$ cat config.mk
export PLATFORM = asap7
export DESIGN_NAME = gbt_link_recovery_fsm
export DESIGN_NICKNAME = d
export VERILOG_FILES = /design/src/rtl/gbt_link_recovery_fsm_pkg.sv /design/src/rtl/gbt_link_recovery_fsm_tick_gen.sv /design/src/rtl/gbt_link_recovery_fsm.sv
export SDC_FILE = /design/constraint.sdc
export NUM_CORES = 1
export LEC_CHECK = 0
export ABC_AREA = 1
export BUFFER_PORTS_ARGS = -buffer_cell BUFx4_ASAP7_75t_R
export CORE_MARGIN = 0.75
export CORE_UTILIZATION = 41
export CORNER = WC
export DETAILED_ROUTE_END_ITERATION = 10
export GPL_TIMING_DRIVEN = 0
export PLACE_DENSITY = 0.7
export SLEW_MARGIN = 20
export SYNTH_ARGS = -nofsm -noshare
export SYNTH_HDL_FRONTEND = slang
export SYNTH_SLANG_ARGS = --single-unit
$ cat constraint.sdc
# times in ps, capacitances in fF
create_clock -name clk_ik -period 1660 [get_ports clk_ik]
set_input_delay 166 -clock clk_ik [delete_from_list [all_inputs] [get_ports clk_ik]]
set_output_delay 166 -clock clk_ik [all_outputs]
set_load 5 [all_outputs]
$ cat src/rtl/gbt_link_recovery_fsm_pkg.sv
`default_nettype none
// ============================================================================
// Module   : gbt_link_recovery_fsm_pkg
// Purpose  : Shared types and default constants for the GBT link-recovery
//            sequencer: the 3-bit state encoding (also exported to the PS
//            status register), default timing parameters and a width helper.
// Ports    : none (package)
// Revision : 1.0 - initial release
// ============================================================================
package gbt_link_recovery_fsm_pkg;

    // Codes are visible to software through state_o; do not renumber.
    typedef enum logic [2:0] {
        ST_IDLE      = 3'd0,
        ST_RESET     = 3'd1,
        ST_WAIT_LOCK = 3'd2,
        ST_WAIT_LINK = 3'd3,
        ST_LINK_UP   = 3'd4,
        ST_HOLD      = 3'd5,
        ST_FAILED    = 3'd6
    } t_gbt_recovery_state;

    localparam int unsigned C_TICK_DIVIDER     = 120000;
    localparam int unsigned C_TIMEOUT_MS       = 2400;
    localparam int unsigned C_LOCK_WAIT_MS     = 100;
    localparam int unsigned C_RST_PULSE_CYCLES = 16;
    localparam int unsigned C_MAX_RETRIES      = 8;
    localparam int unsigned C_DEBOUNCE_CYCLES  = 64;

    // Bits needed to hold values 0..max_val (at least one bit).
    function automatic int unsigned width_for(input int unsigned max_val);
        return (max_val < 2) ? 1 : $clog2(max_val + 1);
    endfunction

endpackage
`default_nettype wire

$ cat src/rtl/gbt_link_recovery_fsm_tick_gen.sv
`default_nettype none
// ============================================================================
// Module   : recovery_tick_gen
// Purpose  : Millisecond timebase for the recovery sequencer. A prescaler
//            produces a one-clock tick every G_TICK_DIVIDER clocks and a
//            saturating counter accumulates ticks. restart_i clears both so
//            every state begins timing from zero.
// Ports    : clk_ik    - clock
//            rstn_ir   - synchronous active-low reset
//            restart_i - clear prescaler and ms counter on this edge
//            tick_o    - high on the last prescaler clock of each period
//            ms_cnt_o  - completed ticks since the last restart
// Revision : 1.0 - initial release
// ============================================================================
module recovery_tick_gen
    import gbt_link_recovery_fsm_pkg::*;
#(
    parameter int unsigned G_TICK_DIVIDER = C_TICK_DIVIDER,
    parameter int unsigned MS_W           = 16
) (
    input  logic            clk_ik,
    input  logic            rstn_ir,
    input  logic            restart_i,
    output logic            tick_o,
    output logic [MS_W-1:0] ms_cnt_o
);

    localparam int unsigned         PRESC_W    = width_for(G_TICK_DIVIDER - 1);
    localparam logic [PRESC_W-1:0]  PRESC_LAST = PRESC_W'(G_TICK_DIVIDER - 1);

    logic [PRESC_W-1:0] presc;

    assign tick_o = (presc == PRESC_LAST);

    always_ff @(posedge clk_ik) begin
        if (!rstn_ir || restart_i) begin
            presc    <= '0;
            ms_cnt_o <= '0;
        end else if (tick_o) begin
            presc <= '0;
            // Saturate so long dwell states (LINK_UP, FAILED) never wrap.
            if (ms_cnt_o != '1) begin
                ms_cnt_o <= ms_cnt_o + 1'b1;
            end
        end else begin
            presc <= presc + 1'b1;
        end
    end

endmodule
`default_nettype wire

$ cat src/rtl/gbt_link_recovery_fsm.sv
`default_nettype none
// ============================================================================
// Module   : gbt_link_recovery_fsm
// Purpose  : Deterministic GBT link-recovery sequencer feeding the global
//            reset block. Pulses link_rst_o, waits for PLL lock and GBT
//            ready with per-state ms timeouts, retries a bounded number of
//            times and parks in FAILED. LOS or PS disable force HOLD.
// Ports    : clk_ik, rstn_ir (sync, active-low)
//            rx_ready_i, tx_ready_i, los_i, pll_locked_i, ps_enable_i
//            link_rst_o, link_up_o, give_up_o, retry_cnt_o[7:0], state_o[2:0]
// Options  : GBT_RECOVERY_DEBOUNCE_EN - filter ready loss in LINK_UP for
//            G_DEBOUNCE_CYCLES consecutive clocks before dropping the link.
// Revision : 1.0 - initial release
// ============================================================================
module gbt_link_recovery_fsm
    import gbt_link_recovery_fsm_pkg::*;
#(
    parameter int unsigned G_TICK_DIVIDER     = C_TICK_DIVIDER,
    parameter int unsigned G_TIMEOUT_MS       = C_TIMEOUT_MS,
    parameter int unsigned G_LOCK_WAIT_MS     = C_LOCK_WAIT_MS,
    parameter int unsigned G_RST_PULSE_CYCLES = C_RST_PULSE_CYCLES,
    parameter int unsigned G_MAX_RETRIES      = C_MAX_RETRIES,
    parameter int unsigned G_DEBOUNCE_CYCLES  = C_DEBOUNCE_CYCLES
) (
    input  logic       clk_ik,
    input  logic       rstn_ir,
    input  logic       rx_ready_i,
    input  logic       tx_ready_i,
    input  logic       los_i,
    input  logic       pll_locked_i,
    input  logic       ps_enable_i,
    output logic       link_rst_o,
    output logic       link_up_o,
    output logic       give_up_o,
    output logic [7:0] retry_cnt_o,
    output logic [2:0] state_o
);

`ifdef GBT_RECOVERY_DEBOUNCE_EN
    localparam bit DEB_EN = 1'b1;
`else
    localparam bit DEB_EN = 1'b0;
`endif
    // A one-clock filter is the same as acting on the first low sample.
    localparam int unsigned DEB_CYCLES = (DEB_EN && G_DEBOUNCE_CYCLES > 1) ? G_DEBOUNCE_CYCLES : 1;

    localparam int unsigned MS_MAX = (G_TIMEOUT_MS > G_LOCK_WAIT_MS) ? G_TIMEOUT_MS : G_LOCK_WAIT_MS;
    localparam int unsigned MS_W   = width_for(MS_MAX);
    localparam logic [MS_W-1:0] LINK_LAST = MS_W'(G_TIMEOUT_MS - 1);
    localparam logic [MS_W-1:0] LOCK_LAST = MS_W'(G_LOCK_WAIT_MS - 1);

    localparam int unsigned        PULSE_W    = width_for(G_RST_PULSE_CYCLES - 1);
    localparam logic [PULSE_W-1:0] PULSE_LAST = PULSE_W'(G_RST_PULSE_CYCLES - 1);

    t_gbt_recovery_state state, state_nxt;
    logic [7:0]          retry_cnt, retry_nxt, retry_inc;
    logic                retry_exhausted;
    logic                ready_q, los_q, pll_locked_q, ps_en_q;
    logic                restart, tick, link_lost, hold_req;
    logic                link_timeout, lock_timeout, pulse_done;
    logic [MS_W-1:0]     ms_cnt;
    logic [PULSE_W-1:0]  pulse_cnt;

    // Single register stage on all inputs; the FSM sees only these.
    always_ff @(posedge clk_ik) begin
        if (!rstn_ir) begin
            ready_q      <= 1'b0;
            los_q        <= 1'b0;
            pll_locked_q <= 1'b0;
            ps_en_q      <= 1'b0;
        end else begin
            ready_q      <= rx_ready_i | tx_ready_i;
            los_q        <= los_i;
            pll_locked_q <= pll_locked_i;
            ps_en_q      <= ps_enable_i;
        end
    end

    // Any state change restarts timing, so each state times from its entry.
    assign restart = (state_nxt != state);

    recovery_tick_gen #(
        .G_TICK_DIVIDER (G_TICK_DIVIDER),
        .MS_W           (MS_W)
    ) u_tick_gen (
        .clk_ik    (clk_ik),
        .rstn_ir   (rstn_ir),
        .restart_i (restart),
        .tick_o    (tick),
        .ms_cnt_o  (ms_cnt)
    );

    // Timeout lands on the edge exactly N*G_TICK_DIVIDER clocks after entry.
    assign link_timeout = tick && (ms_cnt == LINK_LAST);
    assign lock_timeout = tick && (ms_cnt == LOCK_LAST);
    assign pulse_done   = (pulse_cnt == PULSE_LAST);

    always_ff @(posedge clk_ik) begin
        if (!rstn_ir || restart || state != ST_RESET) begin
            pulse_cnt <= '0;
        end else begin
            pulse_cnt <= pulse_cnt + 1'b1;
        end
    end

    generate
        if (DEB_CYCLES > 1) begin : g_debounce
            localparam int unsigned      DEB_W    = width_for(DEB_CYCLES - 1);
            localparam logic [DEB_W-1:0] DEB_LAST = DEB_W'(DEB_CYCLES - 1);
            logic [DEB_W-1:0] deb_cnt;

            assign link_lost = !ready_q && (deb_cnt == DEB_LAST);

            always_ff @(posedge clk_ik) begin
                if (!rstn_ir || state != ST_LINK_UP || ready_q || link_lost) begin
                    deb_cnt <= '0;
                end else begin
                    deb_cnt <= deb_cnt + 1'b1;
                end
            end
        end else begin : g_no_debounce
            assign link_lost = !ready_q;
        end
    endgenerate

    assign retry_inc       = (retry_cnt == 8'hFF) ? retry_cnt : retry_cnt + 8'd1;
    assign retry_exhausted = (G_MAX_RETRIES != 0) && (32'(retry_inc) >= G_MAX_RETRIES);
    assign hold_req        = los_q | ~ps_en_q;

    always_comb begin
        state_nxt = state;
        retry_nxt = retry_cnt;
        if (state == ST_IDLE) begin
            state_nxt = ST_RESET;
        end else if (hold_req) begin
            // LOS/disable outranks any timeout on the same edge: no retry counted.
            state_nxt = ST_HOLD;
            if (state == ST_FAILED) begin
                retry_nxt = '0;
            end
        end else begin
            unique case (state)
                ST_RESET: begin
                    if (pulse_done) state_nxt = ST_WAIT_LOCK;
                end
                ST_WAIT_LOCK: begin
                    if (pll_locked_q) begin
                        state_nxt = ST_WAIT_LINK;
                    end else if (lock_timeout) begin
                        retry_nxt = retry_inc;
                        state_nxt = retry_exhausted ? ST_FAILED : ST_RESET;
                    end
                end
                ST_WAIT_LINK: begin
                    // Ready wins over a coincident timeout.
                    if (ready_q) begin
                        state_nxt = ST_LINK_UP;
                        retry_nxt = '0;
                    end else if (link_timeout) begin
                        retry_nxt = retry_inc;
                        state_nxt = retry_exhausted ? ST_FAILED : ST_RESET;
                    end
                end
                ST_LINK_UP: begin
                    if (link_lost) state_nxt = ST_WAIT_LINK;
                end
                ST_HOLD:   state_nxt = ST_RESET;
                ST_FAILED: state_nxt = ST_FAILED;
                default:   state_nxt = ST_IDLE;
            endcase
        end
    end

    always_ff @(posedge clk_ik) begin
        if (!rstn_ir) begin
            state     <= ST_IDLE;
            retry_cnt <= '0;
        end else begin
            state     <= state_nxt;
            retry_cnt <= retry_nxt;
        end
    end

    assign link_rst_o  = (state == ST_RESET) || (state == ST_HOLD) || (state == ST_IDLE);
    assign link_up_o   = (state == ST_LINK_UP);
    assign give_up_o   = (state == ST_FAILED);
    assign retry_cnt_o = retry_cnt;
    assign state_o     = state;

endmodule
`default_nettype wire

$ cat asap7_excerpts/config.mk
# From asap7/config.mk (excerpt)
# A value set with ?= is a default, which the design's own settings replace.
export DONT_USE_CELLS          = *x1p*_ASAP7* *xp*_ASAP7*
export DONT_USE_CELLS          += SDF* ICG*
export MIN_ROUTING_LAYER       ?= M2
export MIN_CLK_ROUTING_LAYER   ?= M4
export MAX_ROUTING_LAYER       ?= M7
$ cat asap7_excerpts/tech.lef
# From asap7/lef/asap7_tech_1x_201209.lef (excerpt)
LAYER M2
  TYPE ROUTING ;
  DIRECTION HORIZONTAL ;
  WIDTH 0.018 ;
  PITCH 0.045 0.036 ;
END M2
LAYER M3
  TYPE ROUTING ;
  DIRECTION VERTICAL ;
  PITCH 0.036 ;
  WIDTH 0.018 ;
END M3
LAYER M4
  TYPE ROUTING ;
  DIRECTION HORIZONTAL ;
  PITCH 0.048 ;
  WIDTH 0.024 ;
END M4
LAYER M5
  TYPE ROUTING ;
  DIRECTION VERTICAL ;
  PITCH 0.048 ;
  WIDTH 0.024 ;
END M5
LAYER M6
  TYPE ROUTING ;
  DIRECTION HORIZONTAL ;
  PITCH 0.064 ;
  WIDTH 0.032 ;
END M6
LAYER M7
  TYPE ROUTING ;
  DIRECTION VERTICAL ;
  PITCH 0.064 ;
  WIDTH 0.032 ;
  TYPE ROUTING ;
  DIRECTION VERTICAL ;
END M7
# From asap7/lef/asap7sc7p5t_28_R_1x_220121a.lef (excerpt)
SITE asap7sc7p5t
  CLASS CORE ;
  SIZE 0.054 BY 0.270 ;
END asap7sc7p5t
$ cat asap7_excerpts/setRC.tcl
# From asap7/setRC.tcl (excerpt)
# kohm/um and fF/um, for estimates until the routed wires are extracted.
set_layer_rc -layer M2 -resistance 4.62311E-02 -capacitance 1.84542E-01
set_layer_rc -layer M3 -resistance 3.63251E-02 -capacitance 1.53955E-01
set_layer_rc -layer M4 -resistance 2.03083E-02 -capacitance 1.89434E-01
set_layer_rc -layer M5 -resistance 1.93005E-02 -capacitance 1.71593E-01
set_layer_rc -layer M6 -resistance 1.18619E-02 -capacitance 1.76146E-01
set_layer_rc -layer M7 -resistance 1.25311E-02 -capacitance 1.47030E-01
set_wire_rc -signal -resistance 3.23151E-02 -capacitance 1.73323E-01
set_wire_rc -clock -resistance 5.13971E-02 -capacitance 1.44549E-01
$ cat asap7_excerpts/cells.lib
/* Parts of the Liberty data used for synthesis and timing (excerpt, values as in the source). It
   holds, for a selection of cell families, the type with the most instances after synthesis (run
   1). It also covers part of the worst setup path after synthesis (run 1). Some of that path's arcs
   have their delay table, with only the index points near the path's slews and loads. The other
   tables are samples, cut to their first index points. All files have the units and conditions of
   the first. Everything else is left out. */
/* asap7/lib/NLDM/asap7sc7p5t_AO_RVT_SS_nldm_211120.lib.gz */
library (asap7sc7p5t_AO_RVT_SS_nldm_211120) {
  delay_model : table_lookup;
  capacitive_load_unit (1,ff);
  leakage_power_unit : "1pW";
  time_unit : "1ps";
  voltage_unit : "1V";
  input_threshold_pct_fall : 50;
  input_threshold_pct_rise : 50;
  nom_temperature : 100;
  nom_voltage : 0.63;
  output_threshold_pct_fall : 50;
  output_threshold_pct_rise : 50;
  slew_lower_threshold_pct_fall : 10;
  slew_lower_threshold_pct_rise : 10;
  slew_upper_threshold_pct_fall : 90;
  slew_upper_threshold_pct_rise : 90;
  operating_conditions (PVT_0P63V_100C) {
    process : 1;
    temperature : 100;
    voltage : 0.63;
  }
  lu_table_template (delay_template_7x7_x1) {
    variable_1 : input_net_transition;
    variable_2 : total_output_net_capacitance;
  }
  cell (AOI21x1_ASAP7_75t_R) {
    area : 0.11664;
    pin (Y) {
      direction : output;
      function : "(!A1 * !B) + (!A2 * !B)";
      timing () {
        related_pin : "A2";
        timing_sense : negative_unate;
        timing_type : combinational;
        cell_rise (delay_template_7x7_x1) {
          index_1 ("20, 40");
          index_2 ("1.44, 2.88");
          values ( \
            "23.4439, 32.6812", \
            "28.1972, 37.7186" \
          );
        }
      }
    }
    pin (A1) {
      direction : input;
      capacitance : 1.02945;
    }
    pin (A2) {
      direction : input;
      capacitance : 0.885352;
    }
    pin (B) {
      direction : input;
      capacitance : 1.06635;
    }
  }
}
/* asap7/lib/NLDM/asap7sc7p5t_INVBUF_RVT_SS_nldm_220122.lib.gz */
library (asap7sc7p5t_INVBUF_RVT_SS_nldm_211120) {
  lu_table_template (delay_template_7x7_x1) {
    variable_1 : input_net_transition;
    variable_2 : total_output_net_capacitance;
  }
  cell (BUFx12f_ASAP7_75t_R) {
    area : 0.26244;
    pin (Y) {
      direction : output;
      function : "A";
      timing () {
        related_pin : "A";
        timing_sense : positive_unate;
        timing_type : combinational;
        cell_fall (delay_template_7x7_x1) {
          index_1 ("40, 80");
          index_2 ("5.76, 11.52, 23.04");
          values ( \
            "35.9052, 39.4659, 45.3064", \
            "45.8674, 49.6192, 55.7432" \
          );
        }
      }
    }
    pin (A) {
      direction : input;
      capacitance : 2.17579;
    }
  }
  cell (INVx1_ASAP7_75t_R) {
    area : 0.04374;
    leakage_power () {
      value : 707.158;
    }
    pin (Y) {
      direction : output;
      function : "!A";
      timing () {
        related_pin : "A";
        timing_sense : negative_unate;
        timing_type : combinational;
        cell_rise (delay_template_7x7_x1) {
          index_1 ("20, 40, 80");
          index_2 ("0.72, 1.44, 2.88, 5.76, 11.52");
          values ( \
            "15.21, 20.0288, 29.3156, 47.7034, 84.4857", \
            "20.1677, 26.8262, 36.9058, 55.3468, 92.0173", \
            "26.7299, 36.0015, 49.924, 70.5385, 107.323" \
          );
        }
      }
    }
    pin (A) {
      direction : input;
      capacitance : 0.578766;
    }
  }
}
/* asap7/lib/NLDM/asap7sc7p5t_SEQ_RVT_SS_nldm_220123.lib */
library (asap7sc7p5t_SEQ_RVT_SS_nldm_220123) {
  power_lut_template (passive_power_template_7x1) {
    variable_1 : input_transition_time;
  }
  cell (DFFHQNx1_ASAP7_75t_R) {
    area : 0.2916;
    leakage_power () {
      value : 3148.24;
    }
    pin (QN) {
      direction : output;
      function : "IQN";
    }
    pin (CLK) {
      direction : input;
      capacitance : 0.446638;
      internal_power () {
        when : "(!D * !QN)";
        fall_power (passive_power_template_7x1) {
          index_1 ("5, 10");
          values ( \
            "0.451302, 0.449199" \
          );
        }
      }
    }
    pin (D) {
      direction : input;
      capacitance : 0.524726;
    }
    ff (IQN,IQNN) {
      clocked_on : "CLK";
      next_state : "!D";
    }
  }
}
/* asap7/lib/NLDM/asap7sc7p5t_SIMPLE_RVT_SS_nldm_211120.lib.gz */
library (asap7sc7p5t_SIMPLE_RVT_SS_nldm_211120) {
  lu_table_template (delay_template_7x7_x1) {
    variable_1 : input_net_transition;
    variable_2 : total_output_net_capacitance;
  }
  power_lut_template (power_template_7x7_x1) {
    variable_1 : input_transition_time;
    variable_2 : total_output_net_capacitance;
  }
  cell (NOR2x1_ASAP7_75t_R) {
    area : 0.08748;
    leakage_power () {
      value : 1352.53;
    }
    pin (Y) {
      direction : output;
      function : "(!A * !B)";
      internal_power () {
        related_pin : "B";
        rise_power (power_template_7x7_x1) {
          index_1 ("5, 10");
          index_2 ("0.72, 1.44");
          values ( \
            "0.179063, 0.181669", \
            "0.174262, 0.177388" \
          );
        }
      }
    }
    pin (A) {
      direction : input;
      capacitance : 0.940205;
    }
    pin (B) {
      direction : input;
      capacitance : 0.955654;
    }
  }
  cell (NOR2x2_ASAP7_75t_R) {
    area : 0.1458;
    pin (Y) {
      direction : output;
      function : "(!A * !B)";
      timing () {
        related_pin : "B";
        timing_sense : negative_unate;
        timing_type : combinational;
        cell_rise (delay_template_7x7_x1) {
          index_1 ("20, 40");
          index_2 ("1.44, 2.88");
          values ( \
            "16.6781, 21.4803", \
            "20.7427, 27.0768" \
          );
        }
      }
    }
    pin (A) {
      direction : input;
      capacitance : 1.81013;
    }
    pin (B) {
      direction : input;
      capacitance : 1.92722;
    }
  }
}
### The excerpt's cells in the synthesized netlist (run 1)

Instances and area
* INVx1: number 53, area of all instances 2.318 um^2
* DFFHQNx1: number 48, area of all instances 13.997 um^2
* NOR2x1: number 48, area of all instances 4.199 um^2
* AOI21x1: number 16, area of all instances 1.866 um^2
* NOR2x2: number 13, area of all instances 1.895 um^2
* BUFx12f: number 1, area of all instances 0.262 um^2
* other types (24): number 210, area of all instances 22.861 um^2
* total: number 389, area of all instances 47.400 um^2

### Cell delays on the worst setup path before layout (run 1)

No wires, ideal clock.

* path type: register to register
* clock arrival at the launching flip-flop: 0.0 ps

Arcs
* DFFHQNx1: timing arc CLK->QN, transitions rise->fall, input slew 0.0 ps, output load 3.56 fF, cell delay 93.0 ps, output arrival 93.0 ps
* INVx1: timing arc A->Y, transitions fall->rise, input slew 61.2 ps, output load 6.95 fF, cell delay 71.0 ps, output arrival 163.9 ps
* AOI21x1: timing arc A1->Y, transitions rise->fall, input slew 107.4 ps, output load 1.64 fF, cell delay 39.1 ps, output arrival 203.0 ps
* INVx1: timing arc A->Y, transitions fall->rise, input slew 44.1 ps, output load 1.17 fF, cell delay 25.1 ps, output arrival 228.2 ps
* OAI21x1: timing arc B->Y, transitions rise->fall, input slew 29.4 ps, output load 1.17 fF, cell delay 21.0 ps, output arrival 249.2 ps
* OAI21x1: timing arc B->Y, transitions fall->rise, input slew 26.5 ps, output load 2.12 fF, cell delay 20.4 ps, output arrival 269.5 ps
* NOR2x1: timing arc B->Y, transitions rise->fall, input slew 44.9 ps, output load 1.77 fF, cell delay 28.9 ps, output arrival 298.4 ps
* AOI21x1: timing arc A2->Y, transitions fall->rise, input slew 31.4 ps, output load 2.73 fF, cell delay 34.6 ps, output arrival 333.0 ps
* AOI21x1: timing arc A2->Y, transitions rise->fall, input slew 51.2 ps, output load 1.03 fF, cell delay 22.1 ps, output arrival 355.1 ps
* AOI21x1: timing arc A1->Y, transitions fall->rise, input slew 30.2 ps, output load 1.27 fF, cell delay 23.9 ps, output arrival 379.0 ps
* XOR2x2: timing arc A->Y, transitions rise->fall, input slew 33.1 ps, output load 1.06 fF, cell delay 45.8 ps, output arrival 424.8 ps
* AOI21x1: timing arc B->Y, transitions fall->rise, input slew 17.5 ps, output load 7.80 fF, cell delay 64.1 ps, output arrival 488.8 ps
* NAND3x2: timing arc A->Y, transitions rise->fall, input slew 119.0 ps, output load 8.85 fF, cell delay 54.9 ps, output arrival 543.7 ps
* BUFx12f: timing arc A->Y, transitions fall->fall, input slew 70.7 ps, output load 19.25 fF, cell delay 51.3 ps, output arrival 595.0 ps
* NOR2x2: timing arc B->Y, transitions fall->rise, input slew 26.7 ps, output load 0.52 fF, cell delay 14.7 ps, output arrival 609.7 ps

* data arrival time: 609.7 ps
* data required time: 1630.9 ps
* slack: 1021.2 ps

==> flow_summary.yaml, run 1 <==
run_status:
  status: "finished, final reports clean"
cells_and_area:
  final_area_um2: 52.5
  drive_above_1_share_pct: 28.1
  mostFrequentLayoutCells: "INVx1, NOR2x1, DFFHQNx1"
  nFillCells: 613
  fin_util_pct: 46.4
  multiInputGateArea_um2: 29.6
  syn_to_final_growth_pct: 10.7
  seq_area_um2: 14.0
  n_antenna_cell: 0
  final_nets: 423
  layout_commonest_cell: "INVx1"
  fin_cells: 495
clocking:
  cts_resized: 0
  cts_root_buffer: "BUFx4"
  cts_max_path_buffers: 2
  cts_sinks: 48
  cts_tree: "built"
  clk_latency_ps: 84
  postCtsHoldBufs: 0
  cts_setup_buffers: 0
  clkTransAtPathRegs_ps: 39
  h-tree-depth: 2
  cts_buffers: 5
global_routing:
  grt_pass1_vias: 2943
  grt_pass1_wl_um: 1200
  grt-ovfl-total: 0
  grt_max_degree: 14
  grt_util_all_layers_pct: 6.03
floorplan:
  die_h_um: 12.3
  core-area_um2: 113
  dieArea_um2: 150
  chipWidth_um: 12.3
  initial_core_util_pct: 41.9
  rows: 39
  io-pin-count: 21
logic_synthesis:
  syn_area_um2: 47.4
  synth_nets: 396
  synth_area_leaders: "DFFHQNx1, NOR2x1, NAND2x1"
  synth_top_area_cell: "DFFHQNx1"
  ys_seq_area_share_pct: 29.5
  yosysTopAreaCellShare_pct: 29.5
  syn_area_per_cell_um2: 0.122
  yosys_register_bits: 48
  ys_warn_count: 1
  synth_cells: 389
  yosysUniqueCellTypes: 30
worst_setup_path:
  path_class: "flop to flop"
  arrival_ps: 771
  rr_worst_depth: 14
  r2r-start: "retry_cnt_o[0]"
  worstPathRequired_ps: 1724
  worstPathMaxFanout: 10
  rr_endpoint: "u_tick_gen.presc[12]"
  cp-end-kind: "flop"
  setup.worst_path.start_class: "flop"
  startpoint: "retry_cnt_o[0]"
  r2r_slack_ps: 953
timing:
  worst_pin_slew_ps: 154
  fin_crit_sh_pct: 42.6
  final-max-slew-violation-count: 0
  skew_ps: 5.98
  timing.fmax_ghz: 1.41
  setup_ws_ps: 953
  fin_tns_setup_ps: 0
  period_minus_slack_ps: 707
  whs_ps: 106
  slew_headroom_pct: 51.8
  finalSetupViolCount: 0
  hold_viol_final: 0
  rsz0062_at_grt: "no"
placement:
  place_congestion: 0.550
  dp_hpwl_um: 564
  post-place-ws_ps: 955
  dp_cells: 487
  placed_cell_area_um2: 51.7
  io_buffers: 20
drt:
  drc_errors: 0
  firstDrtPassIters: 3
  totalWireLength_um: 705
  postRouteAntennaNets: 0
  wl_m3_um: 360
  routed_via_density: 6.08
  wl_m2_um: 291
  routedWlPerCell_um: 1.42
  wl_m4_um: 38
  vias: 3010
  dr.first_iter.drc_count: 43
pwr:
  p_per_area_nw_per_um2: 959
  total_power_mw: 0.0504
  p_leak_nw: 647
  vdd_drop_max_uv: 346
hold_path:
  hold_path_end: "u_tick_gen.ms_cnt_o[1]"
  hp-class: "flop to flop"
  whs_path_depth: 2
  hold_start: "u_tick_gen.ms_cnt_o[1]"
flow_run:
  maxCapViolations: 0
[metal layers]
layer | GRT usage, % | vias up | part of all wire, %
M3 | 13.0 | 86 | 51
M1 | - | 1286 | -
M6 | 0 | 0 | 0
M2 | 12.9 | 1619 | 41
M5 | 1.52 | 0 | 2.0
M7 | 0 | - | 0
M4 | 1.68 | 19 | 5.4
[cell type report]
type	instances	share of cell area, %
plain buffers	13	2.28
clock buffers	8	1.47
inverters	58	5.03
well taps	78	4.33
repair buffers	20	3.89
flip-flops and latches	48	26.7
multi-input cells	270	56.3
[worst max path at each step]
| stage | end | slack [ps] | depth (start not counted) |
|---|---|---|---|
| final | u_tick_gen.presc[12] | 953 | 14 |
| after detailed placement | u_tick_gen.presc[12] | 955 | 14 |
| after global placement | u_tick_gen.presc[11] | 958 | 14 |
| after floorplan | u_tick_gen.presc[0] | 1021 | 14 |
| after CTS | u_tick_gen.presc[12] | 950 | 14 |
| after global routing | u_tick_gen.presc[12] | 920 | 14 |
[kinds of logic after synthesis]
logic type             share of synthesized area [%]
AO/OA/AOI/OAI                                   15.5
XOR/XNOR                                        8.80
buffers and inverters                           8.09
flip-flops                                      29.5
AND/OR/NAND/NOR                                 38.1
[power by group]
group / internal (mW) / total (mW) / switching, mW
clock: 0.00604 / 0.0145 / 0.00840
combinational: 0.00302 / 0.00802 / 0.00449
sequential: 0.0273 / 0.0279 / 0.000499
total: 0.0363 / 0.0504 / 0.0134
[synthesized netlist by cell type]
| cell | instances |
|---|---|
| INVx1 | 53 |
| DFFHQNx1 | 48 |
| NOR2x1 | 48 |
| NAND2x1 | 41 |
| OAI21x1 | 23 |
| AND3x1 | 22 |
| XOR2x2 | 20 |
| AOI21x1 | 16 |
| AO21x1 | 15 |
| NAND3x1 | 13 |
| NOR2x2 | 13 |
| AND2x2 | 11 |
| BUFx2 | 10 |
| OA21x2 | 10 |
| OR3x1 | 8 |
| NOR3x1 | 6 |
| XNOR2x2 | 6 |
| INVx2 | 4 |
| OA211x2 | 4 |
| OR2x2 | 3 |
| OR4x1 | 3 |
| AND4x1 | 2 |
| AND5x1 | 2 |
| NAND2x2 | 2 |
| AND2x4 | 1 |
| BUFx12f | 1 |
| BUFx3 | 1 |
| BUFx5 | 1 |
| INVx4 | 1 |
| NAND3x2 | 1 |
[critical path, stage by stage, from the launching register on]
cell and delay (ps):
DFFHQNx1 110, NOR2x2 50, NAND2x2 54, NOR2x2 38, OAI21x1 37, NAND2x2 34
INVx4 18, AOI21x1 29, AOI21x1 26, AOI21x1 24, XOR2x2 46, AOI21x1 75
NAND3x2 65, BUFx12f 55, NOR2x2 16
[flip-flops by register name (all words and copies together), names as in the netlist]
signal,count
ps_en_q,1
u_tick_gen.ms_cnt_o,12
retry_cnt_o,8
ready_q,1
pulse_cnt,4
state_o,3
los_q,1
u_tick_gen.presc,17
pll_locked_q,1
(Power assumes the default switching activity.)
==> run 2: changes to the inputs <==
==> constraint.sdc (replaced) <==
# times in ps, capacitances in fF
create_clock -name clk_ik -period 710 [get_ports clk_ik]
set_input_delay 71 -clock clk_ik [delete_from_list [all_inputs] [get_ports clk_ik]]
set_output_delay 71 -clock clk_ik [all_outputs]
set_load 5 [all_outputs]
==> flow_summary.yaml, run 2 (synthesis results as in run 1) <==
floorplan:
  io-pin-count: 21
  die_h_um: 12.3
  dieArea_um2: 150
  chipWidth_um: 12.3
  rows: 39
  initial_core_util_pct: 41.9
  core-area_um2: 113
hold_path:
  hp-class: "primary input to flop"
cells_and_area:
  n_antenna_cell: 0
  fin_cells: 500
  mostFrequentLayoutCells: "INVx1, NOR2x1, DFFHQNx1"
  final_area_um2: 52.9
  final_nets: 428
  seq_area_um2: 14.0
  syn_to_final_growth_pct: 11.7
  multiInputGateArea_um2: 29.6
  regMostFlops: "u_tick_gen.presc"
  largest_register_ffs: 17
  layout_commonest_cell: "INVx1"
  nFillCells: 615
  drive_above_1_share_pct: 28.9
global_routing:
  grt_max_degree: 14
  grt-ovfl-total: 0
  grt_pass1_vias: 2944
  grt_util_all_layers_pct: 6.08
  grt_pass1_wl_um: 1210
drt:
  postRouteAntennaNets: 0
  wl_m3_um: 365
  firstDrtPassIters: 3
  wl_m4_um: 38
  routedWlPerCell_um: 1.42
  wl_m2_um: 290
  vias: 3028
  top_layer: "M5"
  dr.first_iter.drc_count: 56
  drc_errors: 0
  routed_via_density: 6.06
  totalWireLength_um: 709
clocking:
  cts_max_path_buffers: 2
  clkTransAtPathRegs_ps: 40
  cts_buffers: 5
  cts_root_buffer: "BUFx4"
  clk_latency_ps: 83
  cts_tree: "built"
  cts_resized: 0
  h-tree-depth: 2
  postCtsHoldBufs: 0
  cts_sinks: 48
timing:
  skew_ps: 5.55
  fin_tns_setup_ps: 0
  fin_crit_sh_pct: 93.8
  slew_headroom_pct: 63.1
  hold_viol_final: 0
  timing.fmax_ghz: 1.50
  worst_pin_slew_ps: 118
  rsz0062_at_grt: "no"
  final-max-slew-violation-count: 0
  period_minus_slack_ps: 666
  finalSetupViolCount: 0
worst_setup_path:
  path_class: "flop to flop"
  arrival_ps: 747
  worstPathMaxFanout: 10
  setup.worst_path.start_class: "flop"
  cp-end-kind: "flop"
  worstPathRequired_ps: 791
pwr:
  vdd_drop_max_uv: 803
  p_per_area_nw_per_um2: 2220
  total_power_mw: 0.118
  p_leak_nw: 656
flow_run:
  maxCapViolations: 0
placement:
  place_congestion: 0.550
  placed_cell_area_um2: 51.7
  dp_hpwl_um: 564
  dp_cells: 487
  io_buffers: 20
run_status:
  status: "finished, final reports clean"
==> run 2: cell count changes in the layout (fill, tap and decap cells not counted), sizes merged <==
cell / before / now
BUF: 41 / 46
==> run 2: through the flow <==
stage	hold WS (ps)	utilization (%)	setup WS, ps
after global placement	104	45.7	7.89
final	25.6	46.8	44.4
after CTS	23.8	46.5	6.75
after floorplan	80.6	-	71.2
after global routing	21.2	46.8	7.49
after detailed placement	103	45.7	5.46
==> run 2: final timing paths <==
path	start	end	slack (ps)	depth (start not counted)
max	retry_cnt_o[0]	u_tick_gen.presc[13]	44	16
min	pll_locked_i	pll_locked_q	26	2
max reg2reg	retry_cnt_o[0]	u_tick_gen.presc[13]	44	16
min reg2reg	u_tick_gen.ms_cnt_o[1]	u_tick_gen.ms_cnt_o[1]	106	2
==> run 2: area by class of cell <==
cell class	instances	area share (%)
well taps	78	4.30
flip-flops and latches	48	26.4
inverters	58	4.98
clock buffers	8	1.46
repair buffers	25	4.71
multi-input cells	270	55.9
plain buffers	13	2.26
==> run 2: critical path, cell delays in order, from the launching register on <==
cell	delay, ps
DFFHQNx1	110
NOR2x2	50
NAND2x2	54
NOR2x2	38
OAI21x1	37
NAND2x2	34
INVx4	18
AOI21x1	28
NAND2x1	26
NAND2x1	24
AND2x4	33
OAI21x1	19
AOI21x1	19
BUFx6f	36
NAND3x2	54
BUFx12f	53
NOR2x2	17
==> run 2: what timing repair did <==
action / 4_1_cts / 5_1_grt
pin swaps: 0 / 2
setup endpoints to repair: 2 / 10
setup buffers: 2 / 3
==> run 2: routing by layer <==
| layer | vias to the layer above | global-route usage [%] |
|---|---|---|
| M5 | 0 | 1.52 |
| M4 | 19 | 1.68 |
| M7 | - | 0 |
| M6 | 0 | 0 |
| M1 | 1296 | - |
| M3 | 84 | 13.1 |
| M2 | 1629 | 13.1 |
==> run 2: power by group <==
| part | leakage [nW] | internal [mW] | switching (mW) | total (mW) |
|---|---|---|---|---|
| sequential | 124 | 0.0638 | 0.00117 | 0.0650 |
| combinational | 520 | 0.00768 | 0.0107 | 0.0189 |
| clock | 12.0 | 0.0141 | 0.0196 | 0.0337 |
==> run 3: changes to the inputs <==
--- a/config.mk
+++ b/config.mk
@@ -16,4 +16,6 @@
 export SLEW_MARGIN = 20
 export SYNTH_ARGS = -nofsm -noshare
 export SYNTH_HDL_FRONTEND = slang
+export SYNTH_HIERARCHICAL = 1
+export SYNTH_MINIMUM_KEEP_SIZE = 0
 export SYNTH_SLANG_ARGS = --single-unit
==> flow_summary.yaml, run 3 <==
floorplan:
  core-area_um2: 114
  initial_core_util_pct: 42.2
  dieArea_um2: 152
  die_h_um: 12.3
  io-pin-count: 21
  rows: 39
  chipWidth_um: 12.3
drt:
  dr.first_iter.drc_count: 40
  top_layer: "M5"
  wl_m3_um: 393
  routed_via_density: 6.08
  wl_m2_um: 337
  firstDrtPassIters: 4
  postRouteAntennaNets: 0
  drc_errors: 0
  wl_m4_um: 36
  routedWlPerCell_um: 1.52
  vias: 3123
  totalWireLength_um: 779
cells_and_area:
  n_antenna_cell: 0
  regMostFlops: "u_tick_gen/presc"
  mostFrequentLayoutCells: "NAND2x1, DFFHQNx1, INVx1"
  layout_commonest_cell: "NAND2x1"
  largest_register_ffs: 17
  syn_to_final_growth_pct: 14.2
  seq_area_um2: 14.0
  multiInputGateArea_um2: 29.9
  drive_above_1_share_pct: 32.8
  nFillCells: 600
  final_nets: 442
logic_synthesis:
  synth_compound_area_share_pct: 17.7
  async_flop_share_pct: 0
  yosysUniqueCellTypes: 34
  yosys_register_bits: 48
  synth_comb_area_leader: "simple AND/OR/NAND/NOR gates"
  ys_warn_count: 33
  synth_area_leaders: "DFFHQNx1, NAND2x1, NOR2x1"
  synth_top_area_cell: "DFFHQNx1"
  syn_area_per_cell_um2: 0.123
  synth_flop_cell: "DFFHQNx1"
  yosys.area_share.xor_xnor_pct: 6.05
  ys_seq_area_share_pct: 29.2
  synthAdderAreaFrac_pct: 0
  synth_cells: 390
  synth_nets: 397
  syn_area_um2: 48.0
  post-synth-top-count-cell: "NAND2x1"
  synth_simple_gate_area_share_pct: 38.4
  yosysTopAreaCellShare_pct: 29.2
  yosys-top-cells-count: "NAND2x1, INVx1, DFFHQNx1, NOR2x1, AOI21x1"
worst_setup_path:
  cp-end-kind: "flop"
  rr_worst_depth: 17
  path_class: "flop to flop"
  worstPathRequired_ps: 797
  arrival_ps: 763
  r2r_slack_ps: 34
  rr_endpoint: "u_tick_gen/presc[2]"
  crit_end: "u_tick_gen/presc[2]"
  startpoint: "u_tick_gen/presc[12]"
  r2r-start: "u_tick_gen/presc[12]"
  setup.worst_path.start_class: "flop"
  worstPathMaxFanout: 5
clocking:
  clkTransAtPathRegs_ps: 43
  cts_sinks: 48
  postCtsHoldBufs: 0
  cts_max_path_buffers: 2
  clk_latency_ps: 85
  h-tree-depth: 2
  cts_tree: "built"
  cts_buffers: 5
  cts_root_buffer: "BUFx4"
timing:
  worst_pin_slew_ps: 156
  rsz0062_at_grt: "no"
  setup_ws_ps: 33.9
  fin_tns_setup_ps: 0
  fin_crit_sh_pct: 95.2
  timing.fmax_ghz: 1.48
  period_minus_slack_ps: 676
  final-max-slew-violation-count: 0
  whs_ps: 22.2
  hold_viol_final: 0
  slew_headroom_pct: 51.2
  skew_ps: 7.29
  finalSetupViolCount: 0
pwr:
  total_power_mw: 0.116
  vdd_drop_max_uv: 1590
  p_per_area_nw_per_um2: 2110
  p_leak_nw: 705
placement:
  dp_hpwl_um: 581
  io_buffers: 20
  post-place-ws_ps: -62.1
  place_congestion: 0.536
hold_path:
  hp-class: "primary input to flop"
  whs_path_depth: 2
global_routing:
  grt_util_all_layers_pct: 6.55
  grt_max_degree: 15
  grt_pass1_vias: 3049
  grt_pass1_wl_um: 1320
  grt-ovfl-total: 0
flow_run:
  maxCapViolations: 0
run_status:
  status: "finished, final reports clean"
-- run 3: cell count changes after synthesis, sizes merged, moves of 3 or more --
cell   before  now
AND2       12   23
AND3       22   19
AND4        2    7
AO21       15   11
AOI21      16   29
BUF        13    7
NAND2      43   57
NOR2       61   49
OR2         3    0
OR4         3    0
XNOR2       6    2
XOR2       20   16
-- run 3: what timing repair did --
item                       4_1_cts  5_1_grt
setup buffers                    9        8
setup endpoints to repair       29       26
gates resized for setup          1        3
pin swaps                        3        3
gates cloned                     0        1
-- run 3: worst min-delay path by stage --
stage,endpoint,slack [ps],from
final,los_q,22,los_i
after detailed placement,u_tick_gen/presc[5],105,u_tick_gen/presc[5]
after global placement,u_tick_gen/presc[5],103,u_tick_gen/presc[5]
after CTS,los_q,20,los_i
after floorplan,los_q,81,los_i
after global routing,los_q,16,los_i
-- run 3: area by class of cell --
| class | instances | area share [%] |
|---|---|---|
| clock buffer | 7 | 1.44 |
| sequential | 48 | 25.5 |
| inverter | 60 | 5.69 |
| buffer | 7 | 2.00 |
| clock inverter | 1 | 0.133 |
| timing repair buffer | 38 | 6.41 |
| tap | 78 | 4.15 |
| multi-input combinational | 275 | 54.6 |
-- run 3: where the power goes --
group | switching (mW) | internal [mW]
clock | 0.0205 | 0.0162
sequential | 0.000995 | 0.0633
combinational | 0.00811 | 0.00603
total | 0.0296 | 0.0855
-- run 3: layer usage --
layer	vias up	GRT usage (%)
M1	1329	-
M2	1704	14.9
M3	76	13.8
M4	14	1.77
M5	0	1.21
M6	0	0
M7	-	0
-- run 3: metrics by stage --
stage	cell area [µm²]	cells	utilization, %
finish	54.8	514	48.2
global route	54.8	514	48.2
CTS	54.0	505	47.5
detailed placement	52.4	488	46.1
global placement	52.4	488	46.1
floorplan	48.1	390	-
-- run 3: worst max-delay path, stage by stage, from the launching register on --
cell      delay, ps
DFFHQNx1        107
NOR2x1           32
AND3x1           40
AND5x1           67
AND4x1           48
AND2x2           32
NAND2x1          19
AOI21x1          36
OAI21x1          23
AOI21x1          31
NAND2x1          25
NAND2x1          22
AOI21x1          32
NAND2x2          31
NOR2x2           32
NAND2x2          34
BUFx3            46
AOI21x1          18
-- run 3: logic make-up (layout without fill, tap and decap cells) --
kind of cell / Yosys count / after routing
simple gates: 180 / 180
xor+xnor: 18 / 18
flops: 48 / 48
buf+inv: 67 / 113
compound gates: 77 / 77
